<file path="src/rtl/ifetch_unit.sv">
// ifetch_unit: miniRV fetch stage; owns the PC, issues credit-limited word requests and buffers responses.
// Optional IFU_PERF_CNT_EN adds perf_fetch_o / perf_stall_o counters.
module ifetch_unit #(
    parameter logic [31:0] RESET_PC = 32'h0000_0000,
    parameter int          DEPTH    = 2
) (
    input  logic        clk_i,
    input  logic        rst_n_i,
    output logic        imem_req_o,
    output logic [31:0] imem_addr_o,
    input  logic        imem_gnt_i,
    input  logic        imem_rvalid_i,
    input  logic [31:0] imem_rdata_i,
    input  logic        redirect_i,
    input  logic [31:0] redirect_pc_i,
    output logic        inst_valid_o,
    output logic [31:0] inst_o,
    output logic [31:0] inst_pc_o,
    input  logic        inst_ready_i
`ifdef IFU_PERF_CNT_EN
    ,
    output logic [31:0] perf_fetch_o,
    output logic [31:0] perf_stall_o
`endif
);
    localparam int CW = $clog2(DEPTH) + 1;
    localparam int PW = $clog2(DEPTH);
    localparam logic [CW:0] DEP = (CW+1)'(DEPTH);
    typedef enum logic {BOOT, RUN} state_t;
    state_t state, state_nxt;
    logic [31:0] fetch_pc;
    logic [CW-1:0] count, inflight, discard, wr_pos;
    logic [31:0] q_inst [DEPTH];
    logic [31:0] q_pc [DEPTH];
    logic [31:0] pq [DEPTH];
    logic [PW-1:0] pq_wr, pq_rd;
    logic [CW:0] credit;
    logic grant, rsp, push, pop, unused_bits;
    assign unused_bits  = ^redirect_pc_i[1:0];
    assign credit       = {1'b0, count} + {1'b0, inflight};
    assign imem_addr_o  = fetch_pc;
    assign inst_valid_o = count != '0;
    assign inst_o       = q_inst[0];
    assign inst_pc_o    = q_pc[0];
    assign grant        = imem_req_o & imem_gnt_i;
    assign rsp          = imem_rvalid_i & (inflight != '0);
    assign push         = rsp & (discard == '0) & ~redirect_i;
    assign pop          = inst_valid_o & inst_ready_i & ~redirect_i;
    assign wr_pos       = count - CW'(pop);
    always_ff @(posedge clk_i or negedge rst_n_i) begin
        if (!rst_n_i) state <= BOOT;
        else          state <= state_nxt;
    end
    always_comb begin
        state_nxt  = RUN;
        imem_req_o = (state == RUN) & ~redirect_i & (credit < DEP);
    end
    always_ff @(posedge clk_i or negedge rst_n_i) begin
        if (!rst_n_i) begin
            fetch_pc <= RESET_PC;
            inflight <= '0;
            discard  <= '0;
            count    <= '0;
            pq_wr    <= '0;
            pq_rd    <= '0;
        end else begin
            inflight <= inflight + CW'(grant) - CW'(rsp);
            if (grant) begin
                fetch_pc <= fetch_pc + 32'd4;
                pq_wr    <= pq_wr + 1'b1;
            end
            if (rsp) pq_rd <= pq_rd + 1'b1;
            if (redirect_i) begin
                // every request still outstanding after this cycle belongs to the old stream
                fetch_pc <= {redirect_pc_i[31:2], 2'b00};
                discard  <= inflight - CW'(rsp);
                count    <= '0;
            end else begin
                if (rsp && discard != '0) discard <= discard - 1'b1;
                count <= count + CW'(push) - CW'(pop);
            end
        end
    end
    always_ff @(posedge clk_i) begin
        if (grant) pq[pq_wr] <= fetch_pc;
    end
    // entry 0 is the visible head; it is left untouched when the last word leaves so outputs hold
    always_ff @(posedge clk_i or negedge rst_n_i) begin
        if (!rst_n_i) begin
            for (int i = 0; i < DEPTH; i++) begin
                q_inst[i] <= 32'h0000_0013;
                q_pc[i]   <= '0;
            end
        end else begin
            if (pop && count > CW'(1)) begin
                for (int i = 0; i < DEPTH - 1; i++) begin
                    q_inst[i] <= q_inst[i+1];
                    q_pc[i]   <= q_pc[i+1];
                end
            end
            if (push) begin
                q_inst[wr_pos[PW-1:0]] <= imem_rdata_i;
                q_pc[wr_pos[PW-1:0]]   <= pq[pq_rd];
            end
        end
    end
`ifdef IFU_PERF_CNT_EN
    always_ff @(posedge clk_i or negedge rst_n_i) begin
        if (!rst_n_i) begin
            perf_fetch_o <= '0;
            perf_stall_o <= '0;
        end else begin
            if (pop) perf_fetch_o <= perf_fetch_o + 32'd1;
            if (state == RUN && !imem_req_o && !redirect_i) perf_stall_o <= perf_stall_o + 32'd1;
        end
    end
`endif
endmodule

</file>
<file path="config.mk">
export PLATFORM = asap7
export DESIGN_NAME = ifetch_unit
export DESIGN_NICKNAME = d
export VERILOG_FILES = /design/src/rtl/ifetch_unit.sv
export SDC_FILE = /design/constraint.sdc
export NUM_CORES = 1
export LEC_CHECK = 0
export CAP_MARGIN = 20
export CORE_ASPECT_RATIO = 1.75
export CORE_MARGIN = 1
export CORE_UTILIZATION = 57
export CORNER = TC
export DETAILED_ROUTE_END_ITERATION = 8
export DONT_BUFFER_PORTS = 1
export PLACE_DENSITY_LB_ADDON = 0.25
export SYNTH_ARGS = -nofsm -noshare
export SYNTH_HDL_FRONTEND = slang
export SYNTH_SLANG_ARGS = --single-unit
</file>
<file path="constraint.sdc">
# times in ps, capacitances in fF
create_clock -name clk_i -period 275 [get_ports clk_i]
set_input_delay 41.25 -clock clk_i [delete_from_list [all_inputs] [get_ports clk_i]]
set_output_delay 41.25 -clock clk_i [all_outputs]
set_load 2 [all_outputs]
</file>
# Yosys cells after proc, flatten, opt, wreduce, memory -nomap -nowiden
# Memories as Yosys holds them, arrays and structs flattened.
# Cells that the tools add are included.
# word_totals
regBits	169
mem_bits_rw	64
in_bits	70
out_inout_bits	98
elab_cells	61
mem_count	1
# mem_list
memory	depth	width	rd	rd_ports_with_merged_regs	wr	line_no	rtl
pq	2	32	1	0	1	35	logic [31:0] pq [DEPTH];
# classes
addsub	11
n_lt_le_gt_ge	4
n_mux	15
bitwise_logic	10
reduce_logical	9
# ops
operator	n
32-bit two-way mux	5
64-bit bitwise mux	2
64-bit two-way mux	2
32-bit by 3-bit adder with 32-bit output (second input constant)	1
32-bit demux with 1-bit select	1
2-bit nonzero test	5
1-bit bitwise AND	8
2-bit two-way mux	3
2-bit by 1-bit subtractor with 2-bit output	3
2-bit by 1-bit adder with 2-bit output	2
2-bit by 2-bit adder with 3-bit output	1
1-bit logical AND	3
3-bit by 2-bit less-than comparator with 1-bit output (second input constant)	1
1-bit adder (second input constant)	2
2-bit >= comparator (second input constant)	1
2-bit by 1-bit greater-than comparator with 1-bit output (second input constant)	1
2-bit logical NOT	1
2-bit by 1-bit less-than comparator with 1-bit output (second input constant)	1
1-bit two-way mux	2
1-bit NOT with 2-bit output	1
2-bit by 1-bit subtractor with 2-bit output (second input constant)	1
1-bit NOT	1
1-bit subtractor	1

# Longest topological paths before layout
# Gate-level depths: netlist (run 1).
# depth
word_depth	11
depth_mapped	8
mapped_depth_nobuf	5

# Worst setup path after synthesis (run 1)
# No wires, ideal clock.
# synth_timing
path_kind	register to register
start	register fetch_pc[6] (netlist: imem_addr_o[6])
end	register fetch_pc[28] (netlist: imem_addr_o[28])
setup_time_ps	23.6
t_arrival_ps	279.0
required_ps	251.4
slack_ps	-27.6
path_stages_with_launch	7
n_path_buf	1
period_less_slack_ps	302.6
path_cell_list	DFFASRHQNx1 OR4x1 OR4x1 BUFx2 OR3x1 OR3x1 NAND2x1
# synth_via
elab_chain_len	3
# synth_lines
item	line_no	rtl
start, declared	31	logic [31:0] fetch_pc;
start signal, assigned	69	fetch_pc <= fetch_pc + 32'd4;
start signal, assigned	75	fetch_pc <= {redirect_pc_i[31:2], 2'b00};
32-bit by 3-bit adder with 32-bit output	69	
32-bit two-way mux	68	if (grant) begin
32-bit two-way mux	73	if (redirect_i) begin
# No other way between the ends. The select of a mux whose other input is x is not followed.
# A chain may end at the register's enable or synchronous reset.

# Worst setup path after layout (run 1)
# layout_timing
start	register fetch_pc[7] (netlist: imem_addr_o[7])
end	register fetch_pc[18] (netlist: imem_addr_o[18])
# Same word-level chain as after synthesis.

==> qor.yml, run 1 <==
timing:
  final-setup-viol-count: 192
  unrepaired_setup_endpoints_after_global_routing: "yes"
  final.setup_skew_ps: 7.11
  timing_worst_slew_pin_value_ps: 177
  least_setup_slack_across_all_paths_after_layout_ps: -25.6
  timing.slew.headroom_pct: 44.7
  clock.fmax_mhz: 3330
  final_max_slew_viol_count: 0
  final-hold-violation-count: 13
  holdWs_ps: -25.0
  final_min_period_over_clock_period_pct: 109
  min_period_ps: 301
  setup_tns_ps: -2529
synthesis:
  synth_unique_cells: 30
  netlist_instances: 1261
  synth-seq-area-share_pct: 47.9
  synth_seq_cells: 224
  ys_warn_count: 1
  post_synth.cell_area_avg_um2: 0.132
  mappedNetlistArea_um2: 166
floorplanning:
  coreArea_um2: 288
  dieHeight_um: 24.6
  die_area_um2: 367
  die_width_um: 14.9
  core.rowCount: 83
  floorplan.initialDensity_pct: 57.8
  io_pins: 168
setup_path:
  worst_setup_path_end_kind: "flop"
  worstPathRequired_ps: 347
  rrSetupSlack_ps: -26
  criticalPathCategory: "flop to flop"
  type_of_element_launching_the_critical_path: "flop"
  arrival_ps: 373
  critPathMaxFanout: 4
detailed_routing:
  m2_length_um: 1210
  vias_per_cell: 7.24
  detailedRoute.firstIterationViolations: 395
  postRouteAntennaNets: 0
  route.m3.wl_um: 2180
  wl_um: 4010
  drt_pass1_iterations: 5
  wl_m4_um: 515
  avgRoutedWirePerCell_um: 2.27
  final_routed_drc_violation_total: 0
  vias: 12803
cells_and_area:
  drive_above_1_share_pct: 31.9
  syn_to_final_growth_pct: 24.0
  final.fill_count: 1298
  post-route-cell-area_um2: 206
  layout.nets: 1666
  ant_cells: 0
power_and_ir_drop:
  worst_vdd_ir_v: 0.00805
  p_per_area_nw_per_um2: 17400
  power.static_leakage_nw: 177
min_path:
  hold_path_class: "primary input to flop"
outcome:
  status: "finished with violations"
  violated_checks: "negative hold slack, negative setup slack"
clock_tree:
  clock-root-buffer: "BUFx8_ASAP7_75t_R"
  worstSkewPairLatency_ps: 80
  h-tree-depth: 1
  clock_pin_slew_reported_for_the_worst_setup_and_hold_paths_after_clock_tree_synthesis_ps: 18
  tritoncts.num_buffers: 13
  cts_tree: "built"
  maximum_root_to_sink_buffer_count: 3
  cts_sink_count: 224
global_routing:
  grt_first_pass_wirelength_um: 5850
  grt_max_degree: 165
  first_global_vias: 11269
  grt_remaining_overflow: 0
  groute.usage.overall_pct: 12.2
place:
  dpl_cell_area_um2: 177
  placer_congestion_estimate: 0.583
  place_hpwl_um: 2300
  buffers_added_on_ports: 0
job:
  cap_violations: 0
-- layer usage --
metal  track usage (%)  up-vias  part of all wire [%]
M7                   0        -                     0
M4                2.95      125                    13
M1                   -     4632                     -
M2                25.8     6920                    30
M5                2.78        0                   2.7
M3                27.5     1126                    54
M6                   0        0                     0
-- layout by cell type, fill, tap and decap left out, drive strengths merged, types with 6 or more instances in the layout --
cell type	n
AND2	45
AND3	34
AO21	157
AO221	40
AO32	43
BUF	318
DFFASRHQN	164
DFFHQN	60
INV	211
NAND2	71
NOR2	78
OA21	101
OA211	7
OR2	6
OR3	47
OR4	17
OR5	7
TIEHI	165
XNOR2	7
-- registers in the layout (all words and copies together), names as in the netlist, 2 cells and up --
signal       count
inst_o          32
q_inst          32
pq              60
q_pc            30
discard          2
count            2
inflight         2
inst_pc_o       31
imem_addr_o     30
-- logic make-up after synthesis --
family          after synthesis  share of synthesized area (%)
compound gates              359                           22.3
buf+inv                     358                           12.1
simple gates                311                           16.9
other cells                   2                         0.0526
xor+xnor                      7                          0.675
flops                       224                           47.9
-- critical path: stages (launching register included) --
cell,delay [ps]
DFFASRHQNx1_ASAP7_75t_R,65
OR5x1_ASAP7_75t_R,65
OR3x1_ASAP7_75t_R,47
OR4x1_ASAP7_75t_R,43
OA211x2_ASAP7_75t_R,39
AO221x1_ASAP7_75t_R,31
-- layout make-up --
class                      instances  area, µm²  share of cell area [%]
clock inverter                     5      0.627                   0.304
inverter                         207       9.07                    4.39
tap                              166       4.84                    2.35
multi-input combinational        681       68.4                    33.1
sequential                       224       79.7                    38.6
timing repair buffer             302       32.3                    15.7
tie                              167       7.30                    3.54
clock buffer                      16       4.17                    2.02
-- cell usage after synthesis --
cell type / count / area, µm²
OR4x1_ASAP7_75t_R: 17 / 1.74
OA211x2_ASAP7_75t_R: 7 / 0.816
BUFx2_ASAP7_75t_R: 142 / 10.4
DFFASRHQNx1_ASAP7_75t_R: 164 / 62.2
AOI221x1_ASAP7_75t_R: 1 / 0.204
OA21x2_ASAP7_75t_R: 101 / 10.3
XNOR2x2_ASAP7_75t_R: 7 / 1.12
TIEHIx1_ASAP7_75t_R: 1 / 0.0437
AND3x1_ASAP7_75t_R: 34 / 2.97
OR2x2_ASAP7_75t_R: 6 / 0.525
DFFHQNx1_ASAP7_75t_R: 60 / 17.5
NOR3x1_ASAP7_75t_R: 1 / 0.160
INVx1_ASAP7_75t_R: 207 / 9.05
AOI211x1_ASAP7_75t_R: 1 / 0.175
TIELOx1_ASAP7_75t_R: 1 / 0.0437
NAND2x1_ASAP7_75t_R: 70 / 6.12
AO221x1_ASAP7_75t_R: 40 / 5.83
AO21x1_ASAP7_75t_R: 157 / 13.7
AND2x2_ASAP7_75t_R: 42 / 3.67
AO32x1_ASAP7_75t_R: 43 / 5.02
NOR2x1_ASAP7_75t_R: 77 / 6.74
AO22x1_ASAP7_75t_R: 4 / 0.525
AND4x1_ASAP7_75t_R: 5 / 0.510
BUFx3_ASAP7_75t_R: 9 / 0.787
NOR2x2_ASAP7_75t_R: 1 / 0.146
OR5x1_ASAP7_75t_R: 7 / 0.816
OR3x1_ASAP7_75t_R: 47 / 4.11
AND5x2_ASAP7_75t_R: 1 / 0.292
AND5x1_ASAP7_75t_R: 3 / 0.350
OAI21x1_ASAP7_75t_R: 5 / 0.583
-- through the flow --
step                      util (%)  cells  total power [mW]  setup WS [ps]
after floorplan                  -   1426              2.79          -21.8
after global placement        61.4   1522              2.80          -21.8
after detailed placement      61.4   1522              2.82          -21.9
after CTS                     69.3   1723              3.54          -22.4
after global routing          71.6   1768              3.70          -28.4
final                         71.6   1768              3.58          -25.6
-- report_power, final --
group          switching (mW)  internal [mW]  total, mW
clock                   0.332          0.327      0.658
sequential              0.159           1.40       1.56
combinational           0.691          0.676       1.37
-- final timing paths --
path                                                  from                          end  cells past startpoint
worst max-delay path            imem_addr_o[7]$_DFFE_PN0P_  imem_addr_o[18]$_DFFE_PN0P_                      5
worst min-delay path                            redirect_i   imem_addr_o[8]$_DFFE_PN0P_                      1
worst max register to register  imem_addr_o[7]$_DFFE_PN0P_  imem_addr_o[18]$_DFFE_PN0P_                      5
worst min register to register    inst_pc_o[1]$_DFFE_PN0P_     inst_pc_o[1]$_DFFE_PN0P_                      1
max in group asynchronous                          rst_n_i        inst_o[4]$_DFFE_PN1P_                      6
min in group asynchronous                          rst_n_i       q_inst[26]$_DFFE_PN0P_                      5
-- repair_timing --
item                                    4_1_cts  5_1_grt
pin swaps                                    31       47
hold endpoints to repair                    266       28
endpoints found under the setup margin      184      204
setup buffers                                17       12
cloned                                       22       18
hold buffers                                141       14
(Power assumes the default switching activity.)
==> inputs of run 2 (changes only) <==
Settings changed: HOLD_SLACK_MARGIN set to 5.0.
==> run 2 against run 1 <==
The flow still finishes with violations (negative hold slack, negative setup slack). Sequential cell count is the same. Clock power is essentially flat. Sequential share of layout area decreased by 0.65 points. Worst setup slack got worse by 0.92 ps. Clock skew shrank 0.20 ps. Wire length grew 2.2%. Cell count up 0.68%. Maximum frequency fell by 0.30%. Non-clock buffer count up 11. Register-to-register slack hardly changed. First-iteration DRC count is 16% higher. Count of clock-buffer cells in the layout unchanged.
==> qor.yml, run 2 (synthesis results as in run 1) <==
outcome:
  status: "finished with violations"
  violated_checks: "negative hold slack, negative setup slack"
clock_tree:
  worstSkewPairLatency_ps: 80  # about the same
  clock-root-buffer: "BUFx8_ASAP7_75t_R"
  maximum_root_to_sink_buffer_count: 3  # unchanged
  clock_pin_slew_reported_for_the_worst_setup_and_hold_paths_after_clock_tree_synthesis_ps: 18  # about the same
  cts_tree: "built"
  cts_sink_count: 224  # unchanged
  tritoncts.num_buffers: 13  # unchanged
  h-tree-depth: 1  # unchanged
floorplanning:
  core.rowCount: 83  # unchanged
  io_pins: 168  # unchanged
  floorplan.initialDensity_pct: 57.8  # unchanged
  dieHeight_um: 24.6  # unchanged
  die_width_um: 14.9  # unchanged
  die_area_um2: 367  # unchanged
  coreArea_um2: 288  # unchanged
timing:
  least_setup_slack_across_all_paths_after_layout_ps: -26.5  # -0.918 ps
  clock.fmax_mhz: 3320  # -0.30%
  timing.slew.headroom_pct: 48.0  # +3.3 points
  holdWs_ps: -30.5  # -5.51 ps
  min_period_ps: 302  # +0.918 ps
  unrepaired_setup_endpoints_after_global_routing: "yes"
  final.setup_skew_ps: 6.91  # -0.204 ps
  final-hold-violation-count: 13  # unchanged
  final-setup-viol-count: 213  # +11%
  setup_tns_ps: -2850  # -321 ps
  final_max_slew_viol_count: 0  # unchanged
  timing_worst_slew_pin_value_ps: 166  # -10.5 ps
  final_min_period_over_clock_period_pct: 110  # +0.33 points
setup_path:
  type_of_element_launching_the_critical_path: "flop"
  worst_setup_path_end_kind: "flop"
  criticalPathCategory: "flop to flop"
  worstPathRequired_ps: 347  # about the same
  arrival_ps: 374  # about the same
  critical-path-top-delay-family: "simple AND/OR/NAND/NOR gates"
  path_buf_inv: 3  # +3
  slowest_stage: "DFFASRHQNx1_ASAP7_75t_R"
  cells_along_the_critical_path: "BUFx3 > AND2x2 > OR5x1 > NOR2x2 > BUFx6f > BUFx16f > NOR2x1 > AO21x1"
  critical_path.max_stage_delay_ps: 63  # -3 ps
  critPathMaxFanout: 6  # +2
detailed_routing:
  drt_pass1_iterations: 6  # +1
  vias: 12920  # +0.91%
  vias_per_cell: 7.26  # +0.23%
  final_routed_drc_violation_total: 0  # unchanged
  wl_um: 4100  # +2.2%
  postRouteAntennaNets: 0  # unchanged
  detailedRoute.firstIterationViolations: 458  # +16%
  avgRoutedWirePerCell_um: 2.30  # +1.5%
power_and_ir_drop:
  p_per_area_nw_per_um2: 17300  # -0.39%
  power.static_leakage_nw: 182  # +2.8%
  p_total_mw: 3.63  # +1.3%
  worst_vdd_ir_v: 0.00803  # -0.29%
cells_and_area:
  ant_cells: 0  # unchanged
  syn_to_final_growth_pct: 26.1
  largest_register_ff_count: 60  # unchanged
  final.fill_count: 1270  # -2.2%
  layout.nets: 1678  # +0.72%
  layout.cells.most_common: "INVx1_ASAP7_75t_R"
  seq_area_um2: 79.7  # unchanged
  layout.cells.most_common_list: "207 x INVx1_ASAP7_75t_R, 165 x BUFx2_ASAP7_75t_R, 165 x TIEHIx1_ASAP7_75t_R"
  multi_input_area_um2: 70.8  # +3.6%
  max_flop_register: "pq"
  post_route_utilization_pct: 72.9  # +1.2 points
  drive_above_1_share_pct: 34.8  # +2.9 points
place:
  buffers_added_on_ports: 0  # unchanged
  placement.setup.worst_slack_ps: -21.9  # unchanged
  placer_congestion_estimate: 0.583  # unchanged
  place_hpwl_um: 2300  # unchanged
global_routing:
  grt_max_degree: 165  # unchanged
  first_global_vias: 11268  # -0.0089%
  grt_first_pass_wirelength_um: 5830  # -0.41%
  groute.usage.overall_pct: 12.1  # -0.047 points
  grt_remaining_overflow: 0  # unchanged
min_path:
  hold_path_class: "primary input to flop"
job:
  cap_violations: 0  # unchanged
-- run 2: cell count changes in the layout (fill, tap and decap cells not counted), sizes merged --
cell	delta
NOR2	+1
BUF	+11
-- run 2: layout make-up --
class                      count  area share (%)
clock buffer                  16            1.99
timing repair buffer         313            15.9
inverter                     207            4.32
sequential                   224            38.0
tap                          166            2.31
clock inverter                 5           0.299
tie                          167            3.48
multi-input combinational    682            33.7
-- run 2: repair_timing --
action | 4_1_cts | 5_1_grt
hold buffers | 149 | 16
endpoints found under the setup margin | 184 | 206
pin swaps | 31 | 48
gates cloned | 22 | 23
endpoints found under the hold margin | 266 | 34
setup buffers | 17 | 9
-- run 2: final timing paths --
check | from | to | slack (ps) | depth (start not counted)
setup / recovery | inflight[0]$_DFF_PN0_ | q_inst[28]$_DFFE_PN0P_ | -27 | 8
hold / removal | redirect_i | imem_addr_o[8]$_DFFE_PN0P_ | -30 | 1
setup reg to reg | inflight[0]$_DFF_PN0_ | q_inst[28]$_DFFE_PN0P_ | -27 | 8
hold reg to reg | inst_pc_o[1]$_DFFE_PN0P_ | inst_pc_o[1]$_DFFE_PN0P_ | 64 | 1
max in group asynchronous | rst_n_i | inst_o[4]$_DFFE_PN1P_ | 95 | 6
min in group asynchronous | rst_n_i | inst_o[26]$_DFFE_PN0P_ | 31 | 5
-- run 2: per-stage QoR --
stage	hold slack, ps	instances	cell area, µm²
2_1_floorplan	14.6	1426	175
3_3_place_gp	22.9	1522	177
3_5_place_dp	22.3	1522	177
4_1_cts	-29.4	1731	200
5_1_grt	-33.4	1780	210
6_report	-30.5	1780	210
-- run 2: power by group --
part / internal [mW] / total, mW / switching [mW]
clock: 0.327 / 0.658 / 0.332
sequential: 1.40 / 1.58 / 0.178
combinational: 0.698 / 1.39 / 0.697
total: 2.42 / 3.63 / 1.21
-- run 2: per-layer routing --
| layer | track usage [%] | wire, µm | up-vias |
|---|---|---|---|
| M1 | - | - | 4657 |
| M2 | 25.7 | 1230 | 7006 |
| M3 | 27.6 | 2220 | 1118 |
| M4 | 2.79 | 524 | 137 |
| M5 | 2.69 | 127 | 2 |
| M6 | 0 | 0 | 0 |
| M7 | 0 | 0 | - |
